**config.mk**
```make
export PLATFORM = ihp-sg13g2
export DESIGN_NAME = pb_conditioner
export DESIGN_NICKNAME = d
export VERILOG_FILES = /design/src/rtl/pb_conditioner.sv
export SDC_FILE = /design/constraint.sdc
export NUM_CORES = 1
export LEC_CHECK = 0
export BUFFER_PORTS_ARGS = -buffer_cell sg13g2_buf_2
export CAP_MARGIN = 20
export CORE_MARGIN = 20
export CORE_UTILIZATION = 49
export DETAILED_ROUTE_END_ITERATION = 6
export GPL_ROUTABILITY_DRIVEN = 0
export PLACE_DENSITY = 0.78
export SYNTH_ARGS = -nofsm -noshare
export SYNTH_HDL_FRONTEND = slang
export SYNTH_SLANG_ARGS = --single-unit
```
**constraint.sdc**
```tcl
create_clock -name CLK_50 -period 1.2 [get_ports CLK_50]
set_input_delay 0.18 -clock CLK_50 [delete_from_list [all_inputs] [get_ports CLK_50]]
set_output_delay 0.18 -clock CLK_50 [all_outputs]
set_load 0.02 [all_outputs]
```
**src/rtl/pb_conditioner.sv**
```systemverilog
// Conditions the two raw sequence-select pushbuttons into debounced levels and one-cycle
// step pulses, with optional auto-repeat and a lockout so up and down never pulse together.
module pb_conditioner #(
  parameter int unsigned DEBOUNCE_CYCLES = 1000000,
  parameter int unsigned HOLD_CYCLES     = 25000000,
  parameter int unsigned REPEAT_CYCLES   = 5000000,
  parameter bit          REPEAT_EN       = 1'b1,
  parameter bit          ACTIVE_LOW      = 1'b1
) (
  input  logic CLK_50,
  input  logic reset,
  input  logic pb_up_raw,
  input  logic pb_dn_raw,
  output logic pb_seq_up,
  output logic pb_seq_dn,
  output logic pb_up_level,
  output logic pb_dn_level
);

  localparam int unsigned MaxDh     = (DEBOUNCE_CYCLES > HOLD_CYCLES) ? DEBOUNCE_CYCLES
                                                                      : HOLD_CYCLES;
  localparam int unsigned MaxCycles = (MaxDh > REPEAT_CYCLES) ? MaxDh : REPEAT_CYCLES;
  localparam int unsigned CntW      = $clog2(MaxCycles) + 1;

  localparam logic [CntW-1:0] DebTerm  = CntW'(DEBOUNCE_CYCLES - 1);
  localparam logic [CntW-1:0] HoldTerm = CntW'(HOLD_CYCLES - 1);
  localparam logic [CntW-1:0] RptTerm  = CntW'(REPEAT_CYCLES - 1);

  typedef enum logic [1:0] {StIdle, StHeld, StRpt} state_e;

  // Channel 0 is the up key, channel 1 the down key.
  logic [1:0] raw;
  logic [1:0] level;
  logic [1:0] pulse;

  assign raw = {pb_dn_raw, pb_up_raw};

  for (genvar i = 0; i < 2; i++) begin : g_ch
    logic            sync1_q;
    logic            sync2_q;
    logic            s_q;
    logic            level_q;
    logic            pulse_q;
    logic            fire;
    logic [CntW-1:0] cnt_q;
    logic [CntW-1:0] rcnt_q;
    logic [CntW-1:0] rcnt_d;
    state_e          state_q;
    state_e          state_d;

    always_ff @(posedge CLK_50) begin
      if (reset) begin
        sync1_q <= ACTIVE_LOW;
        sync2_q <= ACTIVE_LOW;
        s_q     <= 1'b0;
        level_q <= 1'b0;
        cnt_q   <= '0;
        rcnt_q  <= '0;
        state_q <= StIdle;
        pulse_q <= 1'b0;
      end else begin
        sync1_q <= raw[i];
        sync2_q <= sync1_q;
        s_q     <= sync2_q ^ ACTIVE_LOW;
        // Any sample matching the accepted level throws away the accumulated count.
        if (s_q != level_q) begin
          if (cnt_q == DebTerm) begin
            level_q <= s_q;
            cnt_q   <= '0;
          end else begin
            cnt_q <= cnt_q + 1'b1;
          end
        end else begin
          cnt_q <= '0;
        end
        state_q <= state_d;
        rcnt_q  <= rcnt_d;
        // Suppressed pulses are dropped; the FSM has already moved on.
        pulse_q <= fire & ~level[1-i];
      end
    end

    always_comb begin
      state_d = state_q;
      rcnt_d  = rcnt_q;
      fire    = 1'b0;
      case (state_q)
        StIdle: begin
          if (level_q) begin
            state_d = StHeld;
            rcnt_d  = '0;
            fire    = 1'b1;
          end
        end
        StHeld: begin
          if (!level_q) begin
            state_d = StIdle;
          end else if (REPEAT_EN) begin
            if (rcnt_q == HoldTerm) begin
              state_d = StRpt;
              rcnt_d  = '0;
              fire    = 1'b1;
            end else begin
              rcnt_d = rcnt_q + 1'b1;
            end
          end
        end
        StRpt: begin
          if (!level_q) begin
            state_d = StIdle;
          end else if (rcnt_q == RptTerm) begin
            rcnt_d = '0;
            fire   = 1'b1;
          end else begin
            rcnt_d = rcnt_q + 1'b1;
          end
        end
        default: state_d = StIdle;
      endcase
    end

    assign level[i] = level_q;
    assign pulse[i] = pulse_q;
  end

  assign pb_seq_up   = pulse[0];
  assign pb_seq_dn   = pulse[1];
  assign pb_up_level = level[0];
  assign pb_dn_level = level[1];

endmodule

```
**ihp-sg13g2_excerpts/config.mk**
```make
# Excerpt of ihp-sg13g2/config.mk
# The design's config.mk overrides what is set with ?=.
export DONT_USE_CELLS += \
sg13g2_lgcp_1 \
sg13g2_sighold \
sg13g2_slgcp_1 \
sg13g2_dfrbp_2
export MIN_ROUTING_LAYER    ?= Metal2
export MAX_ROUTING_LAYER    ?= Metal5
```
**ihp-sg13g2_excerpts/tech.lef**
```lef
# Excerpt of ihp-sg13g2/lef/sg13g2_tech.lef
LAYER Metal1
  TYPE ROUTING ;
  DIRECTION HORIZONTAL ;
  PITCH 0.42 ;
  WIDTH 0.16 ;
END Metal1
LAYER Metal2
  TYPE ROUTING ;
  DIRECTION VERTICAL ;
  PITCH 0.48 ;
  WIDTH 0.20 ;
END Metal2
LAYER Metal3
  TYPE ROUTING ;
  DIRECTION HORIZONTAL ;
  PITCH 0.42 ;
  WIDTH 0.20 ;
END Metal3
LAYER Metal4
  TYPE ROUTING ;
  DIRECTION VERTICAL ;
  PITCH 0.48 ;
  WIDTH 0.20 ;
END Metal4
LAYER Metal5
  TYPE ROUTING ;
  DIRECTION HORIZONTAL ;
  PITCH 0.42 ;
  WIDTH 0.20 ;
END Metal5
# Excerpt of ihp-sg13g2/lef/sg13g2_stdcell.lef
SITE CoreSite
  CLASS CORE ;
  SIZE 0.48 BY 3.78 ;
END CoreSite
```
**ihp-sg13g2_excerpts/setRC.tcl**
```tcl
# Excerpt of ihp-sg13g2/setRC.tcl
# kohm/um and pF/um, for estimates until the routed wires are extracted.
set_layer_rc -layer Metal2 -resistance 2.53519E-03 -capacitance 1.69121E-04
set_layer_rc -layer Metal3 -resistance 1.54329E-03 -capacitance 1.82832E-04
set_layer_rc -layer Metal4 -resistance 6.31424E-04 -capacitance 1.66454E-04
set_layer_rc -layer Metal5 -resistance 6.84051E-04 -capacitance 8.57431E-05
set_wire_rc -signal -resistance 2.07259E-03 -capacitance 1.73072E-04
set_wire_rc -clock -resistance 2.48603E-03 -capacitance 1.44812E-04
```
**ihp-sg13g2_excerpts/cells.lib**
```liberty
/* Excerpt of the cell library that the flow read, with its values unchanged. Cells: for some kinds
   of gate, the type with the most instances after synthesis of run 1. It also covers part of the
   worst setup path after synthesis of run 1. Some of that path's arcs have their delay table, in
   full. Where several tables fit an arc's edges, the slowest sets its delay; tables that set no
   delay on this path are left out. Everything else is left out. */
/* ihp-sg13g2/lib/sg13g2_stdcell_typ_1p20V_25C.lib */
library (sg13g2_stdcell_typ_1p20V_25C) {
  delay_model : table_lookup;
  capacitive_load_unit (1,pf);
  leakage_power_unit : "1pW";
  time_unit : "1ns";
  voltage_unit : "1V";
  nom_temperature : 25;
  nom_voltage : 1.2;
  operating_conditions (sg13g2_stdcell_typ_1p20V_25C) {
    process : 1;
    temperature : 25;
    voltage : 1.2;
  }
  lu_table_template (TIMING_DELAY_7x7ds1) {
    variable_1 : input_net_transition;
    variable_2 : total_output_net_capacitance;
  }
  cell (sg13g2_buf_1) {
    area : 7.2576;
    pin (X) {
      direction : "output";
      function : "A";
      timing () {
        related_pin : "A";
        timing_sense : positive_unate;
        timing_type : combinational;
        cell_rise (TIMING_DELAY_7x7ds1) {
          index_1 ("0.0186, 0.0966, 0.174, 0.3294, 0.6408, 1.263, 2.5074");
          index_2 ("0.001, 0.0234, 0.039, 0.0648, 0.108, 0.18, 0.3");
          values ( \
            "0.0497009, 0.115315, 0.158891, 0.230819, 0.350969, 0.551218, 0.884669", \
            "0.0829743, 0.149228, 0.192875, 0.26469, 0.385024, 0.585176, 0.91895", \
            "0.103788, 0.170779, 0.214343, 0.286279, 0.406452, 0.606907, 0.940268", \
            "0.132908, 0.202704, 0.246186, 0.317797, 0.437829, 0.63809, 0.971759", \
            "0.172056, 0.249008, 0.292117, 0.363637, 0.483223, 0.683356, 1.01661", \
            "0.224761, 0.315172, 0.358203, 0.429152, 0.5489, 0.747993, 1.08054", \
            "0.295565, 0.406667, 0.45348, 0.525325, 0.64542, 0.845755, 1.1786" \
          );
        }
      }
    }
    pin (A) {
      direction : "input";
      capacitance : 0.00226339;
    }
  }
  cell (sg13g2_dfrbpq_1) {
    area : 48.9888;
    cell_leakage_power : 510.516;
    pin (Q) {
      direction : "output";
      function : "IQ";
    }
    pin (CLK) {
      direction : "input";
      capacitance : 0.00276968;
    }
    pin (D) {
      direction : "input";
      capacitance : 0.00141962;
    }
    pin (RESET_B) {
      direction : "input";
      capacitance : 0.00508666;
    }
    ff (IQ,IQN) {
      clear : "RESET_B'";
      clocked_on : "CLK";
      next_state : "D";
    }
  }
  cell (sg13g2_nand2_1) {
    area : 7.2576;
    cell_leakage_power : 81.2456;
    pin (Y) {
      direction : "output";
      function : "!(A*B)";
    }
    pin (A) {
      direction : "input";
      capacitance : 0.00288593;
    }
    pin (B) {
      direction : "input";
      capacitance : 0.00297812;
    }
  }
  cell (sg13g2_nor2_1) {
    area : 7.2576;
    cell_leakage_power : 82.9235;
    pin (Y) {
      direction : "output";
      function : "!(A+B)";
    }
    pin (A) {
      direction : "input";
      capacitance : 0.00304068;
    }
    pin (B) {
      direction : "input";
      capacitance : 0.00291906;
    }
  }
  cell (sg13g2_xor2_1) {
    area : 14.5152;
    cell_leakage_power : 184.817;
    pin (X) {
      direction : "output";
      function : "(A^B)";
      timing () {
        related_pin : "B";
        timing_sense : positive_unate;
        timing_type : combinational;
        when : "!A";
        cell_fall (TIMING_DELAY_7x7ds1) {
          index_1 ("0.0186, 0.0966, 0.174, 0.3294, 0.6408, 1.263, 2.5074");
          index_2 ("0.001, 0.0234, 0.039, 0.0648, 0.108, 0.18, 0.3");
          values ( \
            "0.0809645, 0.141876, 0.177067, 0.234528, 0.330408, 0.490294, 0.756544", \
            "0.112178, 0.174534, 0.210026, 0.267472, 0.363279, 0.522967, 0.78912", \
            "0.133433, 0.197358, 0.233275, 0.290774, 0.386687, 0.546587, 0.812502", \
            "0.163567, 0.230612, 0.266597, 0.324382, 0.420676, 0.5805, 0.846538", \
            "0.203263, 0.277128, 0.313833, 0.37142, 0.467291, 0.6271, 0.893498", \
            "0.253888, 0.337879, 0.376417, 0.43392, 0.530161, 0.689753, 0.955462", \
            "0.313236, 0.417072, 0.460775, 0.52154, 0.618794, 0.779204, 1.04564" \
          );
        }
      }
    }
    pin (A) {
      direction : "input";
      capacitance : 0.00574527;
    }
    pin (B) {
      direction : "input";
      capacitance : 0.00513561;
    }
  }
}
```
# == Use of the excerpt's cells after synthesis of run 1 ==
# synth_cell_usage
cell_type,n,total_area_um2
nor2_1,129,936.2
dfrbpq_1,118,5780.7
nand2_1,55,399.2
xor2_1,52,754.8
buf_1,23,166.9
types not in the excerpt (24),265,2854.0
all cells,642,10891.8

# == Worst setup path after synthesis of run 1, arc by arc ==
# OpenSTA, ideal clock, no wires.
# synth_launch
kind,register to register
launch_clk_at_ns,0.0000
# synth_arcs
cell_type,arc,edge_in_out,in_slew_ns,fanout,load_pF,arc_delay_ns
dfrbpq_1,CLK to Q,rise to rise,0.0000,2,0.0223,0.2092
buf_1,A to X,rise to rise,0.0989,10,0.0317,0.1732
and2_1,A to X,rise to rise,0.1376,1,0.0023,0.1137
buf_1,A to X,rise to rise,0.0279,6,0.0185,0.1049
and4_1,C to X,rise to rise,0.0842,1,0.0027,0.1657
buf_2,A to X,rise to rise,0.0380,9,0.0297,0.1095
nand4_1,C to Y,rise to fall,0.0711,1,0.0050,0.1292
xor2_1,B to X,fall to fall,0.1019,1,0.0031,0.1194
nor2_1,A to Y,fall to rise,0.0538,1,0.0014,0.0551
# synth_path_end
t_arrival_ns,1.1799
t_required_ns,1.0777
slack_ns,-0.1022

==> impl_metrics.ini, run 1 <==
[power_and_ir_drop]
pwr-share-comb = 0.011
cellPowerDensity_nw_per_um2 = 719.5
clkPwrFrac = 0.506
ir_drop_mv = 15.00
p_sw_mw = 1.703
leakage_nw = 504.5
p_sw_frac = 0.1541
internal_power_mw = 9.342
pwr-share-seq = 0.483

[cts]
cts_root_buf = buf_8
tritoncts = done
clkLatencyLatePin_ps = 370
cts.path.max_buffers = 3
clock-sinks = 118
clk_pin_slew_ps = 30
cts-buffers-inserted = 49
htree_num_levels = 5

[sta]
drv_slew = 0
max_clock_freq_mhz = 723.4
fin_ws_ps = -182.3
max-slew-margin-rel = 0.8845
hold_viol_final = 0
whs_ps = 82.60
min_period_ps = 1382
drv_fanout = 1
rsz0062_at_grt = yes
worst_pin_slew_ps = 289.7
fin_skew_ps = 8.743
finalSetupViolations = 83
period_share = 1.152

[final_layout]
num_antenna_cells = 0
areaGrowthSynthToFinish_pct = 40.95
nets = 981
final_cells = 986
drive_above_1_share = 0.2495
final_core_util = 0.7183
fin_area_um2 = 15350

[drt]
vias = 5780
drt_iter0_markers = 410
wl_per_cell_um = 23.88
drt-total-wl_um = 23540
ant_nets = 0
drc = 0
drt_first_pass_iters = 5
via_per_inst = 5.862

[floorplanning]
taps = 0
fp.dieH_um = 189.1
core_area_um2 = 21370
start_util = 0.5096
rows = 38
ios = 8
die-area_um2 = 35760
die_w_um = 189.1

[placed_design]
io_buffer_count = 7
placed_cell_area_um2 = 12540
placed_cells = 857
hpwlAfterDp_um = 12920

[synthesis]
synthCells = 642
ys_ff_latch = 118
syn_area_per_cell_um2 = 16.97
synth.distinct_cells = 29
ys_seq_area_frac = 0.5307
netlist_area_um2 = 10890
ys_warn_count = 1

[grt]
grt_pass1_wl_um = 32860
grt_usage = 0.07658
grt-ovfl-total = 0
grt_pass1_vias = 5373
grt_max_degree = 17
antenna_found_initial = 0

[worst_setup_path]
critical_path_peak_fanout = 2
cp-start-kind = register
crit_required_ps = 1430
arrival_ps = 1620
worstSetupPathType = register to register
end_kind = register

[run]
cap_violations = 0

[hold_path]
hold_class = input pin to register

[run_status]
status = complete, but fails checks
violations = fanout limit, setup timing
[path summary, 6_finish.rpt]
check                                         from                to  slack [ps]  cells past startpoint
worst max-delay path            g_ch[1].rcnt_q[15]         pb_seq_dn        -180                      7
worst min-delay path                         reset  g_ch[1].cnt_q[5]          80                      3
worst max register to register  g_ch[1].rcnt_q[15]         pb_seq_dn        -180                      7
worst min register to register     g_ch[0].sync2_q       g_ch[0].s_q         230                      1
[layer usage]
layer	up-vias	global-route usage	wire length, um
Metal5	-	0	54
Metal4	6	0.003854	2549
Metal3	377	0.09876	7885
Metal2	2622	0.2184	13050
Metal1	2775	-	-
[cell families after synthesis]
| logic type | Yosys count | share of synthesized area |
|---|---|---|
| AND/OR/NAND/NOR | 337 | 0.2724 |
| AO/OA/AOI/OAI | 31 | 0.02798 |
| XOR/XNOR | 99 | 0.1319 |
| other | 1 | 0.0006663 |
| flip-flops | 118 | 0.5307 |
| buffers and inverters | 56 | 0.03632 |
[worst max-delay path: stages, from the launching register on]
cell and delay, ps:
dfrbpq_1 190, nor4_1 260, nor2b_1 210, and4_1 220
buf_1 100, nand2b_1 80, a22oi_1 100, nor3_2 90
[synthesized netlist by cell type (all sizes together)]
library cell	number	area, um^2
tiehi	1	7.258
a21o	3	38.10
nor4	20	261.3
a221oi	2	29.03
a22oi	1	10.85
o21ai	14	127.0
buf	32	264.9
nand4	24	261.3
and3	7	88.91
nor2b	7	63.50
nand3	24	217.7
dfrbpq	118	5781
xnor2	47	682.2
xor2	52	754.8
a21oi	11	99.79
inv	24	130.6
nor3	18	177.8
nand2b	7	63.50
or4	2	29.03
nor2	131	958.0
and2	23	208.7
nand2	55	399.2
and4	12	174.2
or2	7	63.50
[cells in the final DEF, fill, tap and decap left out, types with 24 or more instances in the layout]
master,count
buf_1,132
buf_2,50
buf_8,45
dfrbpq_1,89
dfrbpq_2,29
inv_1,34
nand2_1,45
nand3_1,24
nand4_1,24
nor2_1,78
nor2_2,53
tiehi,118
xnor2_1,47
xor2_1,52
[sequential cells by signal, summed over array words and instances (netlist names)]
name and flops:
pb_dn_level 1, pb_up_level 1, g_ch.rcnt_q 52, pb_seq_dn 1, pb_seq_up 1, g_ch.state_q 4, g_ch.cnt_q 52, g_ch.sync2_q 2
g_ch.s_q 2, g_ch.sync1_q 2
[cell type report]
class                      count  area, um^2
sequential                   118        5833
multi-input combinational    467        5157
clock inverter                10       54.43
timing repair buffer         199        1809
tie                          118       856.4
fill                         840        6022
clock buffer                  50        1511
inverter                      24       130.6
[metrics by stage]
| step | worst slack, ps | TNS, ps | power [mW] |
|---|---|---|---|
| 2_1_floorplan | -28.80 | -108.6 | 5.438 |
| 3_3_place_gp | -33.49 | -369.9 | 5.460 |
| 3_5_place_dp | -107.3 | -3488 | 5.462 |
| 4_1_cts | -38.46 | -325.3 | 11.02 |
| 5_1_grt | -258.3 | -12480 | 11.29 |
| 6_report | -182.3 | -6373 | 11.05 |
[power by group through the flow]
stage	registers (mW)	clock network, mW	logic, mW
floorplan	5.37	0	0.0668
global placement	5.37	0	0.0890
detailed placement	5.37	0	0.0903
CTS	5.33	5.59	0.0968
global route	5.33	5.82	0.138
finish	5.34	5.59	0.122
[what timing repair did]
item                       in CTS  in global routing
hold buffers                    2                  0
setup buffers                  33                 47
pin swaps                      39                105
hold endpoints to repair        2                  0
setup endpoints to repair      76                 96
gates resized for setup        61                112
Power figures use the tool's default switching activity.
==> run 2: changes to the inputs <==
SKIP_LAST_GASP = 1   (was not set)
==> run 2 against run 1 <==
Net effect: the flow still finishes with violations (fanout limit, setup timing); critical path type unchanged; setup slack worse by 14 ps; final area is 0.53% higher; routed wire length fell by 1.0%; utilization grew 0.38 points; cell count grew 0.30%; clock power about the same; die area is the same; sequential cell count stayed put; register-to-register slack is essentially flat; fmax down 1.0%; clock skew barely moved.
==> impl_metrics.ini, run 2 (synthesis results as in run 1) <==
[worst_setup_path]
worstSetupPathType = register to register
path_common_cell = buf_1
arrival_ps = 1640
cp-start-kind = register
end_kind = register
critPathTopFamily = simple AND/OR/NAND/NOR gates
path_buf_inv = 2
crit_required_ps = 1440
slowest_stage = and4_1
worstPathCellList = and4_1 -> buf_1 -> nand2_2 -> buf_1 -> nor4_2 -> nand2_1 -> nand3_1 -> nor2_1
critical_path_peak_fanout = 6
slowest_delay_ps = 220

[sta]
rsz0062_at_grt = yes
worst_pin_slew_ps = 315.0
finalSetupViolations = 87
hold_viol_final = 0
fin_skew_ps = 8.757
whs_ps = 89.76
max-slew-margin-rel = 0.8744
period_share = 1.164
fin_ws_ps = -196.7
min_period_ps = 1397
setup_tns_ps = -5997
drv_fanout = 1
drv_slew = 0
max_clock_freq_mhz = 716.0

[final_layout]
fin_area_um2 = 15430
drive_above_1_share = 0.2366
final_common_cell = buf_1
layout_common_cells = 138 x buf_1, 118 x tiehi, 91 x dfrbpq_1
areaGrowthSynthToFinish_pct = 41.70
num_antenna_cells = 0
fillers = 819
nets = 984
largestRegisters = g_ch.cnt_q: 52 flops, g_ch.rcnt_q: 52 flops, g_ch.state_q: 4 flops

[power_and_ir_drop]
cellPowerDensity_nw_per_um2 = 715.7
ir_drop_mv = 11.66
leakage_nw = 505.5

[drt]
drc = 0
wl_per_cell_um = 23.57
drt-metal2-wl_um = 13210
drt-total-wl_um = 23310
vias = 5785
drt_iter0_markers = 440
drt_first_pass_iters = 4
routed-wl-metal4_um = 2133
ant_nets = 0
metal3WireLength_um = 7927
top_layer = Metal5
via_per_inst = 5.849

[run_status]
status = complete, but fails checks
violations = fanout limit, setup timing

[hold_path]
hold_class = input pin to register

[floorplanning]
die_w_um = 189.1
core_area_um2 = 21370
rows = 38
start_util = 0.5096
taps = 0
ios = 8
fp.dieH_um = 189.1
die-area_um2 = 35760

[placed_design]
placed_cell_area_um2 = 12540
io_buffer_count = 7
hpwlAfterDp_um = 12920

[grt]
grt_pass1_vias = 5323
antenna_found_initial = 0
grt_pass1_wl_um = 32400
grt-ovfl-total = 0
grt_usage = 0.07552
grt_max_degree = 17

[cts]
clk_pin_slew_ps = 30
cts-buffers-inserted = 49
htree_num_levels = 5
clkLatencyLatePin_ps = 370
cts.path.max_buffers = 3
tritoncts = done
clock-sinks = 118
cts_root_buf = buf_8

[run]
cap_violations = 0
## run 2: cell count changes in the layout (fill, tap and decap cells not counted), sizes merged
cell  delta
buf      +3
## run 2: through the flow
| step | worst slack [ps] | total power [mW] | cells | utilization |
|---|---|---|---|---|
| 2_1_floorplan | -28.80 | 5.438 | 759 | - |
| 3_3_place_gp | -33.49 | 5.460 | 857 | 0.5865 |
| 3_5_place_dp | -107.3 | 5.462 | 857 | 0.5865 |
| 4_1_cts | -38.46 | 11.02 | 950 | 0.6815 |
| 5_1_grt | -212.4 | 11.27 | 989 | 0.7221 |
| 6_report | -196.7 | 11.05 | 989 | 0.7221 |
## run 2: power by group
part           internal (mW)  switching, mW
clock network           3.98           1.61
registers               5.33        0.00225
logic                 0.0343         0.0914
## run 2: what timing repair did
| action | in CTS | in global routing |
|---|---|---|
| setup buffers | 33 | 49 |
| resized for setup | 48 | 114 |
| endpoints found under the setup margin | 76 | 96 |
| endpoints found under the hold margin | 2 | 0 |
| hold buffers | 2 | 0 |
| pin swaps | 39 | 96 |
## run 2: layout make-up
type | count | area [um^2] | share of cell area
tie | 118 | 856.4 | 0.05549
sequential | 118 | 5830 | 0.3777
clock buffer | 50 | 1511 | 0.09793
multi-input combinational | 467 | 5138 | 0.3329
timing repair buffer | 202 | 1912 | 0.1239
clock inverter | 10 | 54.43 | 0.003527
inverter | 24 | 130.6 | 0.008465
## run 2: final timing paths
kind | slack (ps) | start | cells after the start | end
max | -200 | g_ch[0].rcnt_q[14] | 8 | g_ch[0].rcnt_q[14]
min | 90 | reset | 3 | g_ch[1].cnt_q[5]
max reg2reg | -200 | g_ch[0].rcnt_q[14] | 8 | g_ch[0].rcnt_q[14]
min reg2reg | 250 | g_ch[0].sync2_q | 1 | g_ch[0].s_q
## run 2: routing by layer
| metal | vias to the layer above | GRT usage |
|---|---|---|
| Metal1 | 2784 | - |
| Metal2 | 2656 | 0.2147 |
| Metal3 | 339 | 0.09790 |
| Metal4 | 6 | 0.003854 |
| Metal5 | - | 0 |
## run 2: worst reg2reg max path, delay by kind of cell (launching register included)
| kind | cells | stage delay (ps) |
|---|---|---|
| buffers and inverters | 2 | 210 |
| DFF | 1 | 190 |
| and+or+nand+nor | 6 | 870 |
==> run 3: changes to the inputs <==
PLACE_DENSITY = 0.75   (was 0.78)
clock period = 1.4 ns   (was 1.2 ns; I/O delays follow)
==> run 3 against run 2 <==
Net effect: the flow finishes with violations (fanout limit); first-iteration DRC count shrank 50%; die area is the same; utilization shrank 8.3 points; critical path type unchanged; largest power group unchanged.
==> impl_metrics.ini, run 3 (synthesis results as in run 1) <==
[grt]
grt_pass1_vias = 4608
grt-ovfl-total = 0
grt_max_degree = 17
antenna_found_initial = 0
grt_pass1_wl_um = 26900
grt_usage = 0.06209

[final_layout]
num_antenna_cells = 0
final_common_cell = nor2_1
multi_input_area_um2 = 4774
layout_common_cells = 128 x nor2_1, 118 x dfrbpq_1, 118 x tiehi
largestRegisters = g_ch.cnt_q: 52 flops, g_ch.rcnt_q: 52 flops, g_ch.state_q: 4 flops
regArea_um2 = 5781
areaGrowthSynthToFinish_pct = 25.42
nets = 850
drive_above_1_share = 0.1019
fillers = 1040
final_cells = 854
final_core_util = 0.6391

[floorplanning]
ios = 8
rows = 38
taps = 0
fp.dieH_um = 189.1
core_area_um2 = 21370
die-area_um2 = 35760
start_util = 0.5096
die_w_um = 189.1

[power_and_ir_drop]
leakage_nw = 563.0
cellPowerDensity_nw_per_um2 = 687.0
ir_drop_mv = 18.89

[sta]
hold_viol_final = 0
drv_fanout = 1
finalSetupViolations = 0
worst_pin_slew_ps = 307.0
whs_ps = 43.12
max_clock_freq_mhz = 747.6
drv_slew = 0
period_share = 0.9554
min_period_ps = 1338
max-slew-margin-rel = 0.8776
fin_ws_ps = 62.40
fin_skew_ps = 5.671
rsz0062_at_grt = yes

[worst_setup_path]
r2r-end = g_ch[0].rcnt_q[20]
worst-r2r-setup-slack_ps = 60
critical_path_peak_fanout = 5
end_kind = register
worstSetupPathType = register to register
worstReg2RegStart = g_ch[0].rcnt_q[17]
reg2regPathDepth = 7
crit_required_ps = 1630
cp-start-kind = register
arrival_ps = 1570

[cts]
clk_pin_slew_ps = 20
cts.path.max_buffers = 3
clkLatencyLatePin_ps = 360
cts_root_buf = buf_8
clock-sinks = 118
cts-buffers-inserted = 49
tritoncts = done
htree_num_levels = 5

[drt]
drt-total-wl_um = 16240
wl_per_cell_um = 19.02
drc = 0
drt_first_pass_iters = 4
via_per_inst = 5.458
drt_iter0_markers = 222
ant_nets = 0
vias = 4661

[placed_design]
placed_cells = 782
dp_slack_ps = 33.13
io_buffer_count = 7
hpwlAfterDp_um = 11260

[hold_path]
whs_endpoint = g_ch[1].rcnt_q[15]
min_path_cells = 2
worstHoldStart = reset
hold_class = input pin to register

[run_status]
violations = fanout limit
status = complete, but fails checks

[run]
cap_violations = 0
==> run 3: changes by cell type in the layout (fill, tap and decap cells not counted), moves of 18 or more <==
cell / before / now
buf_1: 138 / 45
dfrbpq_1: 91 / 118
nor2_2: 48 / 3
buf_8: 51 / 33
nor2_1: 83 / 128
buf_2: 41 / 19
dfrbpq_2: 27 / 0
==> run 3: worst max-delay path by stage <==
stage / endpoint / start / slack [ps]
6_report: g_ch[0].rcnt_q[20] / g_ch[0].rcnt_q[17] / 60
3_5_place_dp: g_ch[0].rcnt_q[11] / g_ch[0].rcnt_q[12] / 30
3_3_place_gp: g_ch[0].rcnt_q[14] / g_ch[0].rcnt_q[13] / 50
5_1_grt: g_ch[0].cnt_q[23] / g_ch[0].cnt_q[10] / -80
4_1_cts: g_ch[0].cnt_q[3] / g_ch[0].cnt_q[10] / 10
2_1_floorplan: g_ch[1].rcnt_q[22] / pb_dn_level / 100
==> run 3: repair_timing <==
action,4_1_cts,5_1_grt
hold endpoints to repair,0,2
hold buffers,0,2
setup buffers,0,11
setup endpoints to repair,0,77
resized for setup,0,16
==> run 3: area by class of cell <==
type / instances / share of cell area
clock buffer: 49 / 0.1101
sequential: 118 / 0.4232
tie: 118 / 0.06269
multi-input combinational: 467 / 0.3494
inverter: 24 / 0.009563
clock inverter: 10 / 0.003985
timing repair buffer: 68 / 0.04104
==> run 3: power by group <==
part / internal (mW) / switching, mW / total (mW)
combinational: 0.0159 / 0.0644 / 0.0803
clock: 3.40 / 1.33 / 4.73
sequential: 4.57 / 0.00213 / 4.57
total: 7.98 / 1.40 / 9.38
==> run 3: metal layers <==
layer / track usage / wire (um) / vias to the layer above
Metal1: - / - / 2508
Metal2: 0.1675 / 9451 / 2070
Metal3: 0.08915 / 6364 / 83
Metal4: 0.0009945 / 428 / 0
Metal5: 0 / 0 / -
==> run 3: per-stage QoR <==
step                total power, mW  instance area, um^2  setup TNS (ps)
floorplan                     4.661                11740               0
global placement              4.674                11890               0
detailed placement            4.675                11890               0
CTS                           9.427                13450               0
global route                  9.623                13660           -1552
finish                        9.384                13660               0
==> run 3: critical path: stages, from the launching register on <==
cell and delay, ps:
dfrbpq_1 220, and4_1 190, nand4_1 180, buf_1 120
nor2b_1 160, nor2_1 70, a221oi_1 170, a21oi_1 100
